===== config.mk =====
export PLATFORM = ihp-sg13g2
export DESIGN_NAME = frame_max_reducer
export DESIGN_NICKNAME = d
export VERILOG_FILES = /design/src/rtl/frame_max_reducer.sv
export SDC_FILE = /design/constraint.sdc
export NUM_CORES = 1
export LEC_CHECK = 0
export CORE_AREA = 20 20 183 121
export CTS_BUF_LIST = sg13g2_buf_16
export CTS_CLUSTER_SIZE = 5
export DETAILED_ROUTE_END_ITERATION = 7
export DIE_AREA = 0 0 203 141
export DONT_BUFFER_PORTS = 1
export PLACE_DENSITY = 0.86
export SKIP_LAST_GASP = 1
export SLEW_MARGIN = 20
export SYNTH_ARGS = -nofsm -noshare
export SYNTH_HDL_FRONTEND = slang
export SYNTH_SLANG_ARGS = --single-unit

===== constraint.sdc =====
create_clock -name clk -period 2.75 [get_ports clk]
set_input_delay 0.1375 -clock clk [delete_from_list [all_inputs] [get_ports clk]]
set_output_delay 0.1375 -clock clk [all_outputs]
set_load 0.02 [all_outputs]

===== src/rtl/frame_max_reducer.sv =====
// frame_max_reducer: per-frame largest-magnitude float and its index, held on a valid/ready output
module frame_max_reducer #(
    parameter int DATA_WIDTH = 32,
    parameter int FRAME_LEN  = 512,
    parameter int IDX_WIDTH  = 9
) (
    input  logic                  clk,
    input  logic                  rst,
    input  logic                  clear,
    input  logic                  in_valid,
    output logic                  in_ready,
    input  logic [DATA_WIDTH-1:0] in_data,
    output logic                  out_valid,
    input  logic                  out_ready,
    output logic [DATA_WIDTH-1:0] out_max,
    output logic [IDX_WIDTH-1:0]  out_index
);
    typedef enum logic {ACCUM, HOLD} state_t;
    state_t                r_state;
    logic [IDX_WIDTH-1:0]  r_count;
    logic [DATA_WIDTH-1:0] r_run_max;
    logic [IDX_WIDTH-1:0]  r_run_idx;
    logic                  w_xfer;
    logic                  w_first;
    logic                  w_last;
    logic                  w_replace;
    logic [DATA_WIDTH-1:0] w_new_max;
    logic [IDX_WIDTH-1:0]  w_new_idx;
    // magnitude order is an unsigned compare of everything below the sign; ties go to the newer sample
    always_comb begin
        w_xfer    = in_valid && in_ready && r_state == ACCUM;
        w_first   = r_count == '0;
        w_last    = r_count == IDX_WIDTH'(FRAME_LEN - 1);
        w_replace = in_data[DATA_WIDTH-2:0] >= r_run_max[DATA_WIDTH-2:0];
        w_new_max = (w_first || w_replace) ? in_data : r_run_max;
        w_new_idx = w_first ? '0 : w_replace ? r_count : r_run_idx;
    end
    always_ff @(posedge clk or posedge rst) begin
        if (rst) begin
            r_state   <= ACCUM;
            r_count   <= '0;
            r_run_max <= '0;
            r_run_idx <= '0;
            in_ready  <= 1'b0;
            out_valid <= 1'b0;
            out_max   <= '0;
            out_index <= '0;
        end else if (r_state == ACCUM) begin
            in_ready <= 1'b1;
            if (clear) begin
                r_count <= '0;
            end else if (w_xfer) begin
                r_run_max <= w_new_max;
                r_run_idx <= w_new_idx;
                r_count   <= w_last ? '0 : r_count + 1'b1;
                if (w_last) begin
                    out_max   <= w_new_max;
                    out_index <= w_new_idx;
                    out_valid <= 1'b1;
                    in_ready  <= 1'b0;
                    r_state   <= HOLD;
                end
            end
        end else if (clear || out_ready) begin
            out_valid <= 1'b0;
            in_ready  <= 1'b1;
            r_state   <= ACCUM;
        end
    end
endmodule

==> results.json, run 1 <==
{
  "vias": 3575,
  "gp_congestion": 0.531,
  "crit_path_start_kind": "flop",
  "totalNegativeSetupSlack_ns": 0,
  "htree_levels": 4,
  "nWellTaps": 0,
  "dp_cells": 518,
  "syn_inst": 499,
  "core_sq_um": 16000,
  "ys.flop_type": "dfrbpq_1",
  "clock_skew_ns": 0.00643,
  "root_buffer": "buf_16",
  "track_usage_pct": 7.62,
  "preCtsSetupSlack_ns": 0.685,
  "grt_start_max_net_pins": 17,
  "design_area_sq_um": 9500,
  "post_cts_resized": 0,
  "antenna_found_initial": 0,
  "clock.fmax_mhz": 489,
  "layout.cells.non_filler": 537,
  "crit_path_end_kind": "flop",
  "cts_sinks": 94,
  "drc_errors": 0,
  "yosys.area.top_type": "dfrbpq_1",
  "yosysUniqueCellTypes": 31,
  "insertion_delay_ns": 0.22,
  "r2r_start": "r_run_max[22]$_DFFE_PP0P_",
  "syn_to_final_growth_pct": 8.47,
  "ant_nets": 0,
  "die_w_um": 203,
  "min_to": "out_max[0]$_DFFE_PP0P_",
  "cts_tree": "built",
  "io_pins": 80,
  "max_cap_viol_count": 0,
  "wl_metal4_um": 528,
  "rrSetupSlack_ns": 0.70,
  "vdd_drop_max_mv": 6.44,
  "critPathKind": "flop to flop",
  "synth_common_cells": "dfrbpq_1 (94), inv_1 (59), nand2b_1 (54), a21oi_1 (43), a22oi_1 (39)",
  "cts.clk_slew.worst_paths_ns": 0.02,
  "post-synth-top-count-cell": "dfrbpq_1",
  "drv_slew": 0,
  "setup_viol_count_final": 0,
  "ys_seq_area_share_pct": 52.6,
  "fp.dieArea_sq_um": 28600,
  "placed_area_sq_um": 8720,
  "min_path_type": "input port to flop",
  "ys_ff_latch": 94,
  "r2r-end": "r_run_max[21]$_DFFE_PP0P_",
  "leakagePower_uw": 0.469,
  "status": "complete, but fails checks",
  "cp-startpoint": "r_run_max[22]$_DFFE_PP0P_",
  "wl_metal2_um": 7550,
  "timing.hold.ws_ns": 0.0290,
  "power.density_nw_per_um2": 399,
  "drive_above_1_share_pct": 3.72,
  "synth_warnings": 1,
  "postCtsSetupBuffers": 0,
  "ctsLongestPathBuffers": 2,
  "drt_wl_total_um": 16100,
  "period_share_pct": 74.4,
  "grt_remaining_overflow": 0,
  "wl_metal3_um": 7940,
  "num_rows": 26,
  "antenna_cells": 0,
  "reg2reg_depth": 10,
  "fin_nets": 574,
  "cp_max_fo": 8,
  "rsz0062_at_grt": "no",
  "finalCriticalPeriod_ns": 2.05,
  "worstPathRequired_ns": 2.84,
  "hold_viol_final": 0,
  "slew_headroom_pct": 81.8,
  "place.port_buffers": 0,
  "tightest_slew_ns": 0.457,
  "fill_cells": 824,
  "drv_fanout": 1,
  "hold_depth": 2,
  "wl_per_cell_um": 29.9,
  "worstHoldStart": "in_data[0]",
  "finalWorstSetupSlack_ns": 0.704,
  "grt_pass1_vias": 3675,
  "violations": "fanout limit",
  "ctsHoldBuffers": 0,
  "hpwl_um": 12400,
  "cp_data_arrival_time_ns": 2.14,
  "cts_buffers": 17,
  "syn-cell-area_sq_um": 8760,
  "netlist.area_leader.share_pct": 52.6,
  "syn_nets": 536,
  "drt_iter0_markers": 232,
  "start_util_pct": 54.8,
  "vias_per_cell": 6.66,
  "grt_pass1_wl_um": 24700,
  "synth.area.top_cells": "dfrbpq_1 (53%), mux2_1 (6.6%), nand2b_1 (5.6%), a22oi_1 (4.8%), a21oi_1 (4.5%)",
  "avgSynthCellArea_sq_um": 17.6,
  "fp.dieH_um": 141,
  "firstDrtPassIters": 4
}
-- per-layer routing --
layer	part of all wire [%]	GRT usage [%]	vias to the layer above
Metal1	-	-	1852
Metal2	47	17.6	1637
Metal3	49	13.3	82
Metal4	3.3	0.127	4
Metal5	0.24	0	-
-- kinds of logic (layout without fill, tap and decap cells) --
family                 after synthesis  count (layout)  share of synthesized area, %
AND/OR/NAND/NOR                    149             149                          15.8
AO/OA/AOI/OAI                      117             117                          13.6
flip-flops                          94              94                          52.6
buffers and inverters               86             124                          7.93
multiplexers                        32              32                          6.63
XOR/XNOR                            21              21                          3.48
-- how the worst max path moves through the flow --
stage	cells after the start	to
2_1_floorplan	1	in_ready$_DFFE_PP0P_
3_3_place_gp	10	r_run_max[10]$_DFFE_PP0P_
3_5_place_dp	10	r_run_max[9]$_DFFE_PP0P_
4_1_cts	10	r_run_max[20]$_DFFE_PP0P_
5_1_grt	10	r_run_max[13]$_DFFE_PP0P_
6_report	10	r_run_max[21]$_DFFE_PP0P_
-- sequential cells by signal, indices dropped and copies added (netlist names) --
signal,count
in_ready,1
out_index,9
out_max,32
out_valid,1
r_count,9
r_run_idx,9
r_run_max,32
r_state,1
-- final cells by class --
type	count	area [sq um]	share of cell area [%]
Clock inverter	2	10.9	0.115
Timing Repair Buffer	46	334	3.51
Sequential cell	94	4600	48.5
Multi-Input combinational cell	319	3460	36.4
Inverter	59	321	3.38
Clock buffer	17	771	8.12
-- per-stage QoR --
step | utilization [%] | power [uW]
after floorplan | - | 2440
after global placement | 54.5 | 2480
after detailed placement | 54.5 | 2500
after CTS | 59.4 | 3810
after global routing | 59.4 | 3900
final | 59.4 | 3790
-- cells in the final DEF (no fill, tap or decap) --
cell | synthesis | routed
a21o_1 | 8 | 8
a21oi_1 | 43 | 43
a221oi_1 | 6 | 6
a22oi_1 | 39 | 39
and2_1 | 3 | 3
and4_1 | 2 | 2
buf_1 | 14 | 46
buf_16 | 3 | 17
dfrbpq_1 | 94 | 94
inv_1 | 59 | 61
mux2_1 | 32 | 32
nand2_1 | 12 | 12
nand2b_1 | 54 | 54
nand3_1 | 12 | 12
nand3b_1 | 2 | 2
nand4_1 | 8 | 8
nor2_1 | 16 | 16
nor2_2 | 1 | 1
nor2b_1 | 22 | 22
nor3_1 | 5 | 5
nor4_1 | 6 | 6
nor4_2 | 2 | 2
o21ai_1 | 21 | 21
or2_1 | 2 | 2
or3_1 | 1 | 1
or4_1 | 1 | 1
xnor2_1 | 10 | 10
xor2_1 | 11 | 11
-- worst max-delay path, cell delays in order, from the launching register on --
cell and delay [ns]:
dfrbpq_1 0.22, xnor2_1 0.12, nand4_1 0.19, or4_1 0.23, nor4_2 0.11, o21ai_1 0.12
and4_1 0.18, nor2_2 0.15, buf_1 0.20, buf_1 0.21, mux2_1 0.20
-- power breakdown --
part / internal (uW) / total (uW) / switching [uW]
clock network: 893 / 1290 / 400
registers: 1970 / 2070 / 95.1
logic: 232 / 428 / 196
total: 3100 / 3790 / 691
(Power assumes the default switching activity.)
==> inputs of run 2 (changes only) <==
--- a/config.mk
+++ b/config.mk
@@ -5,13 +5,14 @@
 export SDC_FILE = /design/constraint.sdc
 export NUM_CORES = 1
 export LEC_CHECK = 0
-export CORE_AREA = 20 20 183 121
+export ABC_AREA = 1
+export CORE_AREA = 20 20 192 127
 export CTS_BUF_LIST = sg13g2_buf_16
 export CTS_CLUSTER_SIZE = 5
 export DETAILED_ROUTE_END_ITERATION = 7
-export DIE_AREA = 0 0 203 141
+export DIE_AREA = 0 0 212 147
 export DONT_BUFFER_PORTS = 1
-export PLACE_DENSITY = 0.86
+export PLACE_DENSITY = 0.85
 export SKIP_LAST_GASP = 1
 export SLEW_MARGIN = 20
 export SYNTH_ARGS = -nofsm -noshare
==> constraint.sdc (replaced) <==
create_clock -name clk -period 1.9 [get_ports clk]
set_input_delay 0.095 -clock clk [delete_from_list [all_inputs] [get_ports clk]]
set_output_delay 0.095 -clock clk [all_outputs]
set_load 0.02 [all_outputs]
==> run 2 against run 1 <==
The flow still finishes with violations (fanout limit). Cell area is 12% higher. Clock power grew 47%. Critical path depth is 3 higher. Non-clock buffer count increased by 28. First-iteration DRC count is 43% higher. Worst setup slack got worse by 0.57 ns. Count of clock-buffer cells in the layout unchanged.
==> results.json, run 2 <==
{
  "reg2reg_depth": 13,
  "insertion_delay_ns": 0.22,
  "slowest_delay_ns": 0.23,
  "cts_sinks": 94,
  "cts_buffers": 17,
  "p_sw_share_pct": 25.6,
  "p_int_uw": 4880,
  "wl_metal2_um": 9310,
  "avgSynthCellArea_sq_um": 14.4,
  "cp_top_family": "simple AND/OR/NAND/NOR gates",
  "violations": "fanout limit",
  "synth_mux_area_share_pct": 0,
  "vdd_drop_max_mv": 14.6,
  "wl_metal3_um": 10100,
  "root_buffer": "buf_16",
  "yosysUniqueCellTypes": 26,
  "ys_ff_latch": 94,
  "ant_nets": 0,
  "final_common_cell": "nand2_1",
  "antenna_found_initial": 0,
  "crit_top_cell": "nand3_1",
  "fp.dieH_um": 147,
  "grt_pass1_wl_um": 31300,
  "firstDrtPassIters": 4,
  "grt_remaining_overflow": 0,
  "switchingPower_uw": 1680,
  "grt_start_max_net_pins": 17,
  "finalWorstSetupSlack_ns": 0.130,
  "rsz0062_at_grt": "yes",
  "syn-cell-area_sq_um": 9730,
  "crit_path_start_kind": "flop",
  "clock.fmax_mhz": 565,
  "drc_errors": 0,
  "synth_common_cells": "nand2_1 (141), dfrbpq_1 (94), nand3_1 (92), nand2_2 (91), inv_1 (69)",
  "status": "complete, but fails checks",
  "finalCriticalPeriod_ns": 1.77,
  "netlist.area_leader.share_pct": 47.3,
  "rrSetupSlack_ns": 0.13,
  "hpwl_um": 15900,
  "synth_warnings": 1,
  "max_cap_viol_count": 0,
  "syn_nets": 713,
  "cts.clk_slew.worst_paths_ns": 0.02,
  "drt_iter0_markers": 331,
  "p_clk_share_pct": 28.8,
  "post-synth-top-count-cell": "nand2_1",
  "min_to": "in_ready$_DFFE_PP0P_",
  "gp_congestion": 0.534,
  "slowest_stage": "nor3_1",
  "clock_skew_ns": 0.00825,
  "cp.depth": 13,
  "preCtsSetupSlack_ns": 0.0983,
  "hold_depth": 2,
  "ctsLongestPathBuffers": 2,
  "vias": 4785,
  "cp_max_fo": 8,
  "tightest_slew_ns": 0.263,
  "cp_data_arrival_time_ns": 1.87,
  "synth_comb_area_leader": "simple AND/OR/NAND/NOR gates",
  "totalNegativeSetupSlack_ns": 0,
  "antenna_cells": 0,
  "htree_levels": 4,
  "setup_viol_count_final": 0,
  "comb_power_share_pct": 21.9,
  "start_util_pct": 55.5,
  "r2r-end": "out_index[3]$_DFFE_PP0P_",
  "syn_to_final_growth_pct": 9.64,
  "largestRegisters": "out_max: 32 flops, r_run_max: 32 flops",
  "worstHoldStart": "out_ready",
  "seqPwrFrac_pct": 49.3,
  "worstPathRequired_ns": 2.00,
  "core_sq_um": 17500,
  "drv_slew": 0,
  "fp.dieArea_sq_um": 31200,
  "io_pins": 80,
  "fin_nets": 768,
  "syn_inst": 676,
  "hold_viol_final": 0,
  "nWellTaps": 0,
  "drive_above_1_share_pct": 17.8,
  "ys_seq_area_share_pct": 47.3,
  "die_w_um": 212,
  "slew_headroom_pct": 89.5,
  "min_path_type": "input port to flop",
  "grt_pass1_vias": 4894,
  "period_share_pct": 93.1,
  "wl_metal4_um": 636,
  "synth-simple-area-share_pct": 41.1,
  "path_buf_inv": 3,
  "drv_fanout": 1,
  "place.port_buffers": 0,
  "r2r_start": "r_run_max[30]$_DFFE_PP0P_",
  "synth.area.top_cells": "dfrbpq_1 (47%), nand2_1 (11%), nand2_2 (10%), nand3_1 (8.6%), nand4_1 (3.9%)",
  "cts_tree": "built",
  "track_usage_pct": 8.64,
  "crit_path_end_kind": "flop",
  "synth-xor-area-share_pct": 0,
  "ys.flop_type": "dfrbpq_1",
  "wl_per_cell_um": 27.5,
  "leakagePower_uw": 0.498,
  "vias_per_cell": 6.55,
  "final_cell_mix": "nand2_1 (141), dfrbpq_1 (94), nand3_1 (92)",
  "path_cells": "inv_1 -> nor2_1 -> a21oi_1 -> and2_1 -> nand3_1 -> a21oi_1 -> nor3_1 -> buf_2 -> buf_1 -> nand3_1 -> nand2_1 -> nand3_1 -> nand2_1",
  "yosys.area.top_type": "dfrbpq_1",
  "critPathKind": "flop to flop",
  "num_rows": 27,
  "drt_wl_total_um": 20100,
  "synth_compound_area_share_pct": 2.79,
  "power.density_nw_per_um2": 615
}
==> run 2: logic make-up after synthesis <==
group,after synthesis
AO/OA/AOI/OAI,27
buffers and inverters,112
flip-flops,94
AND/OR/NAND/NOR,443
==> run 2: worst max-delay path by stage <==
stage | start | to | slack (ns)
2_1_floorplan | r_run_max[21]$_DFFE_PP0P_ | r_run_max[11]$_DFFE_PP0P_ | 0.51
4_1_cts | r_run_max[21]$_DFFE_PP0P_ | out_index[7]$_DFFE_PP0P_ | 0.08
6_report | r_run_max[30]$_DFFE_PP0P_ | out_index[3]$_DFFE_PP0P_ | 0.13
3_5_place_dp | r_run_max[21]$_DFFE_PP0P_ | out_index[7]$_DFFE_PP0P_ | 0.1
3_3_place_gp | r_run_max[30]$_DFFE_PP0P_ | r_run_idx[3]$_DFFE_PP0P_ | 0.19
5_1_grt | r_run_max[9]$_DFFE_PP0P_ | out_index[7]$_DFFE_PP0P_ | -0.02
==> run 2: final cells by class <==
class	count	area, sq um
Fill cell	897	6870
Sequential cell	94	4600
Multi-Input combinational cell	470	4280
Clock buffer	17	771
Timing Repair Buffer	74	579
Inverter	74	417
Clock inverter	2	10.9
==> run 2: worst reg2reg max path, stage by stage, from the launching register on <==
cell      delay [ns]
dfrbpq_1        0.19
inv_1           0.06
nor2_1          0.10
a21oi_1         0.05
and2_1          0.10
nand3_1         0.08
a21oi_1         0.05
nor3_1          0.23
buf_2           0.21
buf_1           0.20
nand3_1         0.15
nand2_1         0.08
nand3_1         0.10
nand2_1         0.05
==> run 2: metal layers <==
metal | global-route usage, % | part of all wire [%] | vias up
Metal3 | 15.6 | 50 | 148
Metal1 | - | - | 2384
Metal5 | 0 | 0.010 | -
Metal4 | 0.0863 | 3.2 | 2
Metal2 | 19.2 | 46 | 2251
==> run 2: through the flow <==
step / cells / utilization (%) / hold WS (ns) / total power [uW] / cell area (sq um)
after global routing: 731 / 60.8 / 0.0542 / 6800 / 10700
final: 731 / 60.8 / 0.0634 / 6560 / 10700
after floorplan: 676 / - / 0.262 / 4400 / 9730
after CTS: 730 / 60.6 / 0.0511 / 6520 / 10600
after global placement: 710 / 56.1 / 0.272 / 4540 / 9850
after detailed placement: 711 / 56.2 / 0.281 / 4630 / 9850
==> run 2: what timing repair did <==
action	CTS	global route
hold buffers	0	0
setup endpoints to repair	0	28
setup buffers	0	1
resized for setup	0	4
==> run 2: power by group through the flow <==
stage	Combinational, uW	Sequential, uW	Clock (uW)
final	1430	3230	1890
after global routing	1570	3250	1980
after CTS	1390	3230	1910
after detailed placement	1380	3250	0
after global placement	1310	3230	0
after floorplan	1200	3210	0
